--- config.mk ---
export PLATFORM = ihp-sg13g2
export DESIGN_NAME = uart_tx_fifo
export DESIGN_NICKNAME = d
export VERILOG_FILES = /design/src/rtl/uart_tx_fifo.sv
export SDC_FILE = /design/constraint.sdc
export NUM_CORES = 1
export LEC_CHECK = 0
export BUFFER_PORTS_ARGS = -buffer_cell sg13g2_buf_4
export CORE_UTILIZATION = 66
export DETAILED_ROUTE_END_ITERATION = 8
export PLACE_DENSITY = 0.86
export SYNTH_ARGS = -nofsm -noshare
export SYNTH_HDL_FRONTEND = slang
export SYNTH_SLANG_ARGS = --single-unit
--- constraint.sdc ---
create_clock -name clk -period 3.6 [get_ports clk]
set_input_delay 0.72 -clock clk [delete_from_list [all_inputs] [get_ports clk]]
set_output_delay 0.72 -clock clk [all_outputs]
set_load 0.01 [all_outputs]
--- src/rtl/uart_tx_fifo.sv ---
// UART transmitter fed by a word FIFO; frame format (width, parity, stop bits, baud)
// is latched from the configuration inputs each time a word is popped.
module uart_tx_fifo #(
  parameter int unsigned DATA_WIDTH = 16,
  parameter int unsigned FIFO_AW    = 4,
  parameter int unsigned DIV_WIDTH  = 16
) (
  input  logic                  clk,
  input  logic                  rst,
  input  logic                  en,
  input  logic                  wr_en,
  input  logic [DATA_WIDTH-1:0] data_in,
  input  logic [4:0]            bits_per_word,
  input  logic [DIV_WIDTH-1:0]  clk_div,
  input  logic [1:0]            parity_mode,
  input  logic                  two_stop,
  output logic                  tx,
  output logic                  busy,
  output logic                  done,
  output logic                  fifo_empty,
  output logic                  fifo_full,
  output logic [FIFO_AW:0]      fifo_count,
  output logic                  overflow
);

  localparam int unsigned DEPTH = 1 << FIFO_AW;
  localparam int unsigned CW    = FIFO_AW + 1;
  localparam int unsigned BW    = 5;

  typedef enum logic [2:0] {
    S_IDLE   = 3'd0,
    S_START  = 3'd1,
    S_DATA   = 3'd2,
    S_PARITY = 3'd3,
    S_STOP   = 3'd4
  } state_e;

  state_e                state_q, state_d;
  logic [DATA_WIDTH-1:0] mem_q [DEPTH];
  logic [DATA_WIDTH-1:0] mem_d [DEPTH];
  logic [FIFO_AW-1:0]    wptr_q, wptr_d, rptr_q, rptr_d;
  logic [CW-1:0]         count_q, count_d;
  logic                  empty_q, empty_d, full_q, full_d, ovf_q, ovf_d;
  logic [DATA_WIDTH-1:0] shift_q, shift_d;
  logic [BW-1:0]         nbits_q, nbits_d, bitcnt_q, bitcnt_d;
  logic [DIV_WIDTH-1:0]  div_q, div_d, baud_q, baud_d;
  logic [1:0]            pmode_q, pmode_d;
  logic                  two_stop_q, two_stop_d, stop2_q, stop2_d;
  logic                  par_q, par_d;
  logic                  tx_q, tx_d, busy_q, busy_d, done_q, done_d;
  logic                  push_c, pop_c, par_en_c, bit_end_c;
  logic [BW-1:0]         nbits_in_c;
  logic [DIV_WIDTH-1:0]  div_in_c;

  // FIFO: a write while full is still accepted when the head is popped that cycle
  always_comb begin
    pop_c   = (state_q == S_IDLE) && en && !empty_q;
    push_c  = wr_en && (!full_q || pop_c);
    mem_d   = mem_q;
    wptr_d  = wptr_q;
    rptr_d  = rptr_q;
    ovf_d   = ovf_q;
    if (push_c) begin
      mem_d[wptr_q] = data_in;
      wptr_d        = wptr_q + FIFO_AW'(1);
    end
    if (pop_c) begin
      rptr_d = rptr_q + FIFO_AW'(1);
    end
    if (wr_en && full_q && !pop_c) begin
      ovf_d = 1'b1;
    end
    count_d = count_q + CW'(push_c) - CW'(pop_c);
    empty_d = (count_d == '0);
    full_d  = (count_d == CW'(DEPTH));
  end

  // Frame sequencer; tx/busy/done are computed one cycle ahead so they can be registered
  always_comb begin
    state_d    = state_q;
    shift_d    = shift_q;
    nbits_d    = nbits_q;
    bitcnt_d   = bitcnt_q;
    div_d      = div_q;
    pmode_d    = pmode_q;
    two_stop_d = two_stop_q;
    stop2_d    = stop2_q;
    par_d      = par_q;
    tx_d       = tx_q;
    busy_d     = busy_q;
    done_d     = 1'b0;
    par_en_c   = (pmode_q == 2'b01) || (pmode_q == 2'b10);
    bit_end_c  = (baud_q == '0);
    nbits_in_c = (bits_per_word == '0) ? BW'(1) :
                 (32'(bits_per_word) > DATA_WIDTH) ? BW'(DATA_WIDTH) : bits_per_word;
    div_in_c   = (clk_div == '0) ? DIV_WIDTH'(1) : clk_div;

    baud_d = baud_q;
    if (state_q != S_IDLE) begin
      baud_d = bit_end_c ? (div_q - DIV_WIDTH'(1)) : (baud_q - DIV_WIDTH'(1));
    end

    unique case (state_q)
      S_IDLE: begin
        tx_d   = 1'b1;
        busy_d = 1'b0;
        if (pop_c) begin
          shift_d    = mem_q[rptr_q];
          nbits_d    = nbits_in_c;
          div_d      = div_in_c;
          pmode_d    = parity_mode;
          two_stop_d = two_stop;
          baud_d     = div_in_c - DIV_WIDTH'(1);
          bitcnt_d   = '0;
          par_d      = 1'b0;
          tx_d       = 1'b0;
          busy_d     = 1'b1;
          state_d    = S_START;
        end
      end
      S_START: begin
        if (bit_end_c) begin
          tx_d    = shift_q[0];
          state_d = S_DATA;
        end
      end
      S_DATA: begin
        if (bit_end_c) begin
          par_d   = par_q ^ shift_q[0];
          shift_d = shift_q >> 1;
          if (bitcnt_q == nbits_q - BW'(1)) begin
            if (par_en_c) begin
              tx_d    = par_q ^ shift_q[0] ^ (pmode_q == 2'b10);
              state_d = S_PARITY;
            end else begin
              tx_d    = 1'b1;
              stop2_d = two_stop_q;
              state_d = S_STOP;
            end
          end else begin
            bitcnt_d = bitcnt_q + BW'(1);
            tx_d     = shift_d[0];
          end
        end
      end
      S_PARITY: begin
        if (bit_end_c) begin
          tx_d    = 1'b1;
          stop2_d = two_stop_q;
          state_d = S_STOP;
        end
      end
      S_STOP: begin
        if (bit_end_c) begin
          if (stop2_q) begin
            stop2_d = 1'b0;
          end else begin
            tx_d    = 1'b1;
            busy_d  = 1'b0;
            done_d  = 1'b1;
            state_d = S_IDLE;
          end
        end
      end
      default: begin
        state_d = S_IDLE;
      end
    endcase
  end

  always_ff @(posedge clk) begin
    mem_q <= mem_d;
    if (rst) begin
      state_q    <= S_IDLE;
      wptr_q     <= '0;
      rptr_q     <= '0;
      count_q    <= '0;
      empty_q    <= 1'b1;
      full_q     <= 1'b0;
      ovf_q      <= 1'b0;
      shift_q    <= '0;
      nbits_q    <= '0;
      bitcnt_q   <= '0;
      div_q      <= '0;
      baud_q     <= '0;
      pmode_q    <= '0;
      two_stop_q <= 1'b0;
      stop2_q    <= 1'b0;
      par_q      <= 1'b0;
      tx_q       <= 1'b1;
      busy_q     <= 1'b0;
      done_q     <= 1'b0;
    end else begin
      state_q    <= state_d;
      wptr_q     <= wptr_d;
      rptr_q     <= rptr_d;
      count_q    <= count_d;
      empty_q    <= empty_d;
      full_q     <= full_d;
      ovf_q      <= ovf_d;
      shift_q    <= shift_d;
      nbits_q    <= nbits_d;
      bitcnt_q   <= bitcnt_d;
      div_q      <= div_d;
      baud_q     <= baud_d;
      pmode_q    <= pmode_d;
      two_stop_q <= two_stop_d;
      stop2_q    <= stop2_d;
      par_q      <= par_d;
      tx_q       <= tx_d;
      busy_q     <= busy_d;
      done_q     <= done_d;
    end
  end

  assign tx         = tx_q;
  assign busy       = busy_q;
  assign done       = done_q;
  assign fifo_empty = empty_q;
  assign fifo_full  = full_q;
  assign fifo_count = count_q;
  assign overflow   = ovf_q;

endmodule

Word level (Yosys, flattened, before mapping)
Cells that the tools add are included.
{ "totals": {"in_bits": 44, "out_inout_bits": 11, "elab_cells": 152, "ff_bits": 341} }
{ "op_classes": {"reduce_logical": 29, "muxes": 52, "n_lt_le_gt_ge": 4, "bitwise": 6, "eq_ne": 17, "n_addsub": 9} }
{ "op_table": {"columns": ["operator", "count"], "rows": [
  ["$bwmux 256", 1],
  ["$mux 16", 10],
  ["$bmux 16 s4", 1],
  ["$demux 16 s4", 1],
  ["$sub 16x1->16 const B", 3],
  ["$logic_not 16->1", 2],
  ["$pmux 16 s2", 1],
  ["$mux 5", 5],
  ["$mux 3", 8],
  ["$mux 1", 19],
  ["$ne 2x2->1 const B", 9],
  ["$pmux 3 s5", 1],
  ["$reduce_and 6->1", 2],
  ["$ge 5x5->1 const B", 2],
  ["$logic_not 5->1", 2],
  ["$not 4->5", 2],
  ["$pmux 5 s2", 1],
  ["$add 4x1->4 const B", 2],
  ["$reduce_and 7->1", 1],
  ["$eq 3x2->1 const B", 2],
  ["$logic_and 1x1->1", 6],
  ["$reduce_and 3->1", 2],
  ["$reduce_bool 3->1", 2],
  ["$add 5x1->5", 1],
  ["other kinds (24)", 31]
]} }

Logic depth before layout (Yosys ltp)
Gate-level depths: netlist (run 1).
{ "depth": {"ltp_word": 8, "ltp_mapped": 12, "mapped_depth_nobuf": 6} }

Worst setup path before layout (run 1)
Ideal clock, no wire load.
{ "synth_timing": {"path_kind": "input-to-reg", "startpoint": "input port en", "endpoint": "register mem_q[181] (netlist bit)", "slack_ns": 1.697, "t_arrival_ns": 1.780, "path_stages": 11, "n_path_buf": 5, "cell_sequence": "nand2b_1 buf_1 o21ai_1 buf_4 nand3_1 or2_1 buf_4 nor3_2 buf_8 buf_16 mux2_1"} }
{ "synth_via": {"elab_chain_cells": 4} }
{ "synth_rtl": {"columns": ["element", "line_no", "rtl"], "rows": [
  ["start, declared", "10", "input logic en,"],
  ["$logic_and 1x1->1 (2 in a row)", "57", "pop_c = (state_q == S_IDLE) && en && !empty_q;"],
  ["$logic_or 1x1->1", "58", "push_c = wr_en && (!full_q || pop_c);"],
  ["$logic_and 1x1->1", "58", null],
  ["end signal, assigned", "172", "mem_q <= mem_d;"],
  ["end, declared", "39", "logic [DATA_WIDTH-1:0] mem_q [DEPTH];"]
]} }
Every way passes these cells.
A chain may end at the register's enable or synchronous reset.

Final worst setup path (run 1)
{ "layout_timing": {"startpoint": "input port en", "endpoint": "register mem_q[79] (netlist bit)"} }
Same word-level chain as after synthesis.

==> results_dict.tcl, run 1 <==
set metrics [dict create \
    critical-path-max-stage-delay_ns 0.58 \
    grt_max_degree 9 \
    hold_path_class "flop to flop" \
    netlist_instances 1412 \
    die-area_um2 64600 \
    worst-path-stages 7 \
    cp.arrival_ns 2.70 \
    status "complete, no violations" \
    gr-total-overflow 0 \
    path_clk_slew_ns 0.03 \
    cts-hold-fix-buffers 0 \
    crit_required_ns 3.80 \
    wire_per_inst_um 31.8 \
    taps 0 \
    antennaDiodeCount 0 \
    grt_first_pass_wirelength_um 89400 \
    crit_path_cell_trace "buf_4, nand2b_1, o21ai_1, nand4_1, nor2_1, buf_1, mux2_1" \
    worst_slew_pin_slew_ns 0.634 \
    crit_buf_inv 2 \
    via_per_inst 6.48 \
    track_usage_pct 11.7 \
    die_x_um 254 \
    syn_area_um2 31700 \
    leakage_uw 0.946 \
    rows 57 \
    grt_pass1_vias 12100 \
    finalCritPeriodShare_pct 69.7 \
    routed_wl_um 57800 \
    cp_top_family "simple AND/OR/NAND/NOR gates" \
    via_count 11800 \
    cp-start-kind "primary input" \
    holdPathStages 2 \
    fp.dieH_um 254 \
    drv_slew 0 \
    layout-drive-gt1-share_pct 7.93 \
    syn_avg_cell_area_um2 22.5 \
    synthDistinctLibCells 37 \
    clk_path_buf_depth 3 \
    max_freq_mhz 399 \
    io_pins 55 \
    min_period_ns 2.51 \
    r2r_cells 6 \
    ys_seq_area_share_pct 52.7 \
    antenna_found_initial 0 \
    root_buffer "buf_8" \
    drtPass1Iterations 5 \
    cts.sinks 341 \
    htree_num_levels 3 \
    area_growth_pct 14.7 \
    nets 1856 \
    rsz0062_at_grt "no" \
    yosysWarnings 1 \
    portBuffers 54 \
    ys_ff_latch 341 \
    power.total_uw 11500 \
    maxCapViolCount 0 \
    post-cts-setup-buffers 0 \
    drv_fanout 0 \
    final_antenna_net_count 0 \
    finalHoldViolCount 0 \
    gp_congestion 0.467 \
    drt_iter0_markers 732 \
    end_kind "flop" \
    cts_made_buffers 52 \
    dp.final_hpwl_um 41200 \
    final_cell_mix "341 x dfrbpq_1, 341 x tiehi, 262 x mux2_1" \
    tritoncts "done" \
    setup_viol 0 \
    fp.coreArea_um2 47200 \
    critPathMaxFanout 8 \
    clk-insertion-delay-late_ns 0.32 \
    tns_ns 0 \
    crit_type "primary input to flop" \
    slew_headroom_pct 74.7 \
    cts_resized 0 \
    p_per_area_nw_per_um2 316 \
    start_util_pct 67.2 \
    drc 0 \
    critPathSlowestCell "nor2_1" \
    fin_worst_skew_ns 0.00809 \
    vdd_drop_max_uv 3660 \
]
layout make-up:
| class | count | area, µm² |
|---|---|---|
| Inverter | 21 | 114 |
| Clock buffer | 58 | 2410 |
| Tie cell | 341 | 2470 |
| Timing Repair Buffer | 189 | 1770 |
| Fill cell | 1691 | 10800 |
| Sequential cell | 341 | 16700 |
| Multi-Input combinational cell | 866 | 12900 |
final timing paths:
path	start	endpoint	slack, ns
setup reg to reg	state_q[2]	mem_q[79]	1.15
setup / recovery	en	mem_q[79]	1.09
hold reg to reg	overflow	overflow	0.30
hold / removal	overflow	overflow	0.30
layer usage:
layer | vias to the layer above | routed length [µm] | global-route usage (%)
Metal5 | - | 41 | 0
Metal4 | 7 | 2050 | 0.141
Metal3 | 340 | 24100 | 17.5
Metal2 | 5583 | 31600 | 30.6
Metal1 | 5833 | - | -
state kept, by name (all words and copies together), names as in the netlist:
| signal | flops |
|---|---|
| stop2_q | 1 |
| baud_q | 16 |
| bitcnt_q | 5 |
| busy | 1 |
| div_q | 16 |
| nbits_q | 5 |
| two_stop_q | 1 |
| wptr_q | 4 |
| fifo_full | 1 |
| rptr_q | 4 |
| fifo_count | 5 |
| par_q | 1 |
| fifo_empty | 1 |
| tx | 1 |
| shift_q | 16 |
| done | 1 |
| state_q | 3 |
| overflow | 1 |
| pmode_q | 2 |
| mem_q | 256 |
cells by family after synthesis:
group                     Yosys count  synth area share [%]
AOI/OAI and AO/OA                 184                  5.87
and+or+nand+nor                   312                  8.97
buffers and inverters             204                  6.58
xor gates and xnor gates           28                  1.28
DFF                               341                  52.7
muxes                             342                  24.6
other                               1                0.0229
report_power, final:
group          switching, µW  internal [µW]
Clock                   1110           2130
Combinational           1070           1070
Sequential               252           5870
Total                   2430           9070
metrics by stage:
step           cell area [µm²]  hold WS (ns)  setup WS [ns]  cells  utilization (%)
6_report                 36400         0.297           1.09   1816             77.2
2_1_floorplan            34200         0.277           1.70   1752                -
3_3_place_gp             34000         0.283           1.01   1758             72.0
4_1_cts                  36400         0.300           1.19   1816             77.2
5_1_grt                  36400         0.315           1.04   1816             77.2
3_5_place_dp             34000         0.291          0.916   1758             72.0
cells in the mapped netlist, drive strengths merged:
cell type    n  share of area [%]
dfrbpq     341                 53
mux2       262                 15
buf        183                6.2
a21oi       96                3.0
mux4        80                9.6
nand2       79                1.8
nor2        64                1.5
o21ai       59                1.7
nor3        31                1.0
nand3       27               0.77
and2        21               0.60
inv         21               0.36
xor2        17               0.78
nor4        16               0.72
a21o        13               0.52
nand2b      13               0.37
nor2b       13               0.37
a221oi      11               0.50
nand4       11               0.38
xnor2       11               0.50
nand3b      10               0.40
and3         9               0.36
or2          9               0.26
a22oi        5               0.17
and4         3               0.14
or3          3               0.12
or4          3               0.14
tiehi        1              0.023
worst reg2reg max path: stages, from the launching register on:
cell and delay (ns):
dfrbpq_1 0.23, or3_1 0.31, o21ai_1 0.37, nand4_1 0.33, nor2_1 0.58, buf_1 0.30
mux2_1 0.21
Power figures use the tool's default switching activity.
==> run 2: changes to the inputs <==
--- a/config.mk
+++ b/config.mk
@@ -6,9 +6,9 @@
 export NUM_CORES = 1
 export LEC_CHECK = 0
 export BUFFER_PORTS_ARGS = -buffer_cell sg13g2_buf_4
-export CORE_UTILIZATION = 66
+export CORE_UTILIZATION = 62
 export DETAILED_ROUTE_END_ITERATION = 8
-export PLACE_DENSITY = 0.86
+export PLACE_DENSITY = 0.81
 export SYNTH_ARGS = -nofsm -noshare
 export SYNTH_HDL_FRONTEND = slang
 export SYNTH_SLANG_ARGS = --single-unit
==> constraint.sdc (replaced) <==
create_clock -name clk -period 2.34 [get_ports clk]
set_input_delay 0.468 -clock clk [delete_from_list [all_inputs] [get_ports clk]]
set_output_delay 0.468 -clock clk [all_outputs]
set_load 0.01 [all_outputs]
==> results_dict.tcl, run 2 (synthesis gave the netlist of run 1 again) <==
set metrics [dict create \
    internal_power_uw 14000 \
    clk-insertion-delay-late_ns 0.33 \
    critPathMaxFanout 8 \
    final_cell_mix "341 x dfrbpq_1, 341 x tiehi, 262 x mux2_1" \
    antennaDiodeCount 0 \
    rsz0062_at_grt "no" \
    cts.sinks 341 \
    status "complete, no violations" \
    antenna_found_initial 0 \
    cts_made_buffers 52 \
    critical-path-max-stage-delay_ns 0.27 \
    layout-drive-gt1-share_pct 9.12 \
    io_pins 55 \
    cts-hold-fix-buffers 0 \
    p_sw_share_pct 20.9 \
    rows 59 \
    tritoncts "done" \
    leakage_uw 1.12 \
    finalHoldViolCount 0 \
    tns_ns 0 \
    top_register "mem_q" \
    cp.arrival_ns 2.20 \
    end_kind "flop" \
    dp.final_hpwl_um 41400 \
    fp.coreArea_um2 50300 \
    htree_num_levels 3 \
    post-cts-setup-buffers 0 \
    seqPwrFrac_pct 53.2 \
    die-area_um2 68200 \
    fp.dieH_um 261 \
    nets 1882 \
    root_buffer "buf_8" \
    drt_iter0_markers 678 \
    fill_cells 2016 \
    crit_path_cell_trace "or3_1, o21ai_1, buf_1, nand4_1, nor2_1, buf_2, mux2_1" \
    worst_slack_ns 0.340 \
    route.metal4.wl_um 1140 \
    slew_headroom_pct 86.2 \
    routedLengthmetal2_um 30300 \
    cts_resized 0 \
    worst_slew_pin_slew_ns 0.346 \
    power_frac_clock_pct 28.2 \
    p_sw_uw 3690 \
    min_period_ns 2.00 \
    via_count 11400 \
    grt_max_degree 9 \
    start_util_pct 63.0 \
    critPathSlowestCell "o21ai_1" \
    crit_buf_inv 2 \
    crit_type "flop to flop" \
    drtPass1Iterations 5 \
    largest_register_ffs 256 \
    drv_fanout 0 \
    fin_worst_skew_ns 0.00843 \
    via_per_inst 6.20 \
    track_usage_pct 10.7 \
    portBuffers 54 \
    wire_per_inst_um 30.3 \
    grt_pass1_vias 12100 \
    maxCapViolCount 0 \
    gr-total-overflow 0 \
    grt_first_pass_wirelength_um 86500 \
    hold_path_class "flop to flop" \
    p_per_area_nw_per_um2 482 \
    cp-start-kind "flop" \
    max_freq_mhz 500 \
    routed_wl_um 55900 \
    drv_slew 0 \
    path_clk_slew_ns 0.03 \
    power.total_uw 17700 \
    cp_top_family "simple AND/OR/NAND/NOR gates" \
    setup_viol 0 \
    fin_cells 1842 \
    crit_required_ns 2.54 \
    comb_power_share_pct 18.5 \
    finalCritPeriodShare_pct 85.5 \
    taps 0 \
    vdd_drop_max_uv 8070 \
    place_inst 1784 \
    place_ws_ns 0.253 \
    gp_congestion 0.465 \
    clk_path_buf_depth 3 \
    drc 0 \
    final_antenna_net_count 0 \
    die_x_um 261 \
    area_growth_pct 15.6 \
    route.metal3.wl_um 24400 \
]
run 2: worst paths after layout:
kind | slack [ns] | depth (start not counted) | end | from
worst max-delay path | 0.34 | 7 | mem_q[109] | state_q[1]
worst max register to register | 0.34 | 7 | mem_q[109] | state_q[1]
worst min-delay path | 0.30 | 2 | overflow | overflow
worst min register to register | 0.30 | 2 | overflow | overflow
run 2: power groups by stage:
stage,clock network [µW],registers [µW],logic [µW]
detailed placement,0,9470,3220
floorplan,0,9290,2830
global route,5180,9480,3540
CTS,5000,9410,3250
global placement,0,9440,3140
finish,4990,9410,3280
run 2: area by class of cell:
class | count | area [µm²] | share of cell area (%)
clock buffer | 58 | 2410 | 6.58
inverter | 21 | 114 | 0.312
multi-input combinational | 866 | 12900 | 35.2
sequential | 341 | 16700 | 45.6
tie | 341 | 2470 | 6.75
timing repair buffer | 215 | 2050 | 5.59
run 2: routing by layer:
metal   global-route usage, %  vias up  share of wire, %
Metal5                      0        -            0.0089
Metal2                   27.2     5312                54
Metal1                      -     5879                 -
Metal4                 0.0380        2               2.0
Metal3                   16.7      229                44
run 2: stage by stage:
stage / area [µm²] / hold slack [ns] / utilization (%)
2_1_floorplan: 34200 / 0.277 / -
3_3_place_gp: 34300 / 0.283 / 68.1
3_5_place_dp: 34300 / 0.295 / 68.1
4_1_cts: 36700 / 0.281 / 72.9
5_1_grt: 36700 / 0.281 / 72.9
6_report: 36700 / 0.295 / 72.9
run 2: worst min-delay path, cell delays in order, from the launching register on:
cell      delay (ns)
dfrbpq_1        0.18
inv_1           0.03
a21oi_1         0.05
==> run 3: changes to the inputs <==
--- a/config.mk
+++ b/config.mk
@@ -8,7 +8,7 @@
 export BUFFER_PORTS_ARGS = -buffer_cell sg13g2_buf_4
 export CORE_UTILIZATION = 62
 export DETAILED_ROUTE_END_ITERATION = 8
-export PLACE_DENSITY = 0.81
+export PLACE_DENSITY = 0.83
 export SYNTH_ARGS = -nofsm -noshare
 export SYNTH_HDL_FRONTEND = slang
 export SYNTH_SLANG_ARGS = --single-unit
==> results_dict.tcl, run 3 (synthesis gave the netlist of run 1 again) <==
set metrics [dict create \
    status "complete, no violations" \
    drt_iter0_markers 588 \
    drc 0 \
    routedLengthmetal2_um 30700 \
    final_antenna_net_count 0 \
    grt_max_degree 9 \
    routed_wl_um 57000 \
    taps 0 \
    fill_cells 1910 \
    grt_first_pass_wirelength_um 88400 \
    die_x_um 261 \
    tns_ns 0 \
    fin_worst_skew_ns 0.0124 \
    cp.arrival_ns 2.09 \
    p_per_area_nw_per_um2 481 \
    worst_slew_pin_slew_ns 0.447 \
    cts-hold-fix-buffers 0 \
    fin_area_um2 36800 \
    die-area_um2 68200 \
    fp.coreArea_um2 50300 \
    top_register "mem_q" \
    antenna_found_initial 0 \
    end_kind "flop" \
    cts.sinks 341 \
    post-cts-setup-buffers 0 \
    via_count 11600 \
    drtPass1Iterations 5 \
    io_pins 55 \
    min_period_ns 1.90 \
    wire_per_inst_um 30.7 \
    cts_made_buffers 52 \
    drv_fanout 0 \
    crit_required_ns 2.54 \
    tritoncts "done" \
    maxCapViolCount 0 \
    antennaDiodeCount 0 \
    hold_path_startpoint "rst" \
    holdPathStages 2 \
    drv_slew 0 \
    register_area_um2 16700 \
    vdd_drop_max_uv 18600 \
    finalHoldViolCount 0 \
    r2r_cells 8 \
    cts_resized 0 \
    gr-total-overflow 0 \
    route.metal3.wl_um 24500 \
    setup_viol 0 \
    place_area_um2 34400 \
    hold_path_class "primary input to flop" \
    multi_input_area_um2 12900 \
    start_util_pct 63.0 \
    hold-path-endpoint "div_q[13]" \
    track_usage_pct 11.0 \
    fp.dieH_um 261 \
    finalCritPeriodShare_pct 81.1 \
    max_freq_mhz 527 \
    route.metal4.wl_um 1700 \
    reg2reg_slack_ns 0.44 \
    final_cell_mix "341 x dfrbpq_1, 341 x tiehi, 262 x mux2_1" \
    path_clk_slew_ns 0.03 \
    gp_congestion 0.473 \
    clk_path_buf_depth 3 \
    power.total_uw 17700 \
    largest_register_ffs 256 \
    worstReg2RegStart "state_q[1]" \
    nets 1894 \
    grt_pass1_vias 12200 \
    rows 59 \
    r2r_end "mem_q[223]" \
    layout-drive-gt1-share_pct 9.01 \
    portBuffers 54 \
    rsz0062_at_grt "no" \
    dp.final_hpwl_um 41800 \
    clk-insertion-delay-late_ns 0.32 \
    area_growth_pct 15.9 \
    slew_headroom_pct 82.2 \
    cp-start-kind "flop" \
    root_buffer "buf_8" \
    via_per_inst 6.28 \
    crit_type "flop to flop" \
    htree_num_levels 3 \
    leakage_uw 1.12 \
    critPathMaxFanout 7 \
]
## run 3: metal layers
metal / vias up / global-route usage [%] / share of wire (%)
Metal5: - / 0 / 0.054
Metal4: 6 / 0.355 / 3.0
Metal3: 302 / 17.0 / 43
Metal2: 5430 / 27.7 / 54
Metal1: 5902 / - / -
## run 3: worst max-delay path by stage
stage / from / end / slack (ns) / depth (start not counted)
2_1_floorplan: en / mem_q[181] / 0.69 / 11
3_3_place_gp: en / mem_q[136] / 0.28 / 7
3_5_place_dp: en / mem_q[78] / 0.29 / 7
4_1_cts: state_q[1] / mem_q[116] / 0.44 / 6
5_1_grt: state_q[2] / mem_q[76] / 0.28 / 6
6_report: state_q[1] / mem_q[223] / 0.44 / 8
## run 3: worst max-delay path, stage by stage, from the launching register on
cell      delay [ns]
dfrbpq_1        0.23
or3_1           0.21
o21ai_1         0.27
buf_1           0.16
nand2_2         0.09
nor3_2          0.19
nand2b_1        0.17
buf_1           0.26
mux2_1          0.19
## run 3: cell type report
type | count | share of cell area, %
multi-input cells | 866 | 35.1
flip-flops and latches | 341 | 45.4
tie cells | 341 | 6.73
clock buffers | 58 | 6.56
inverters | 21 | 0.311
repair buffers | 227 | 5.83
## run 3: power by group
group          internal [µW]  switching (µW)
combinational           1690            1610
sequential              9030             402
clock                   3280            1700
## run 3: per-stage QoR
step	instances	hold WS (ns)	worst slack [ns]	util, %
6_report	1854	0.290	0.443	73.1
2_1_floorplan	1752	0.277	0.689	-
4_1_cts	1854	0.266	0.443	73.1
3_5_place_dp	1796	0.304	0.291	68.3
5_1_grt	1854	0.261	0.280	73.1
3_3_place_gp	1796	0.281	0.285	68.3
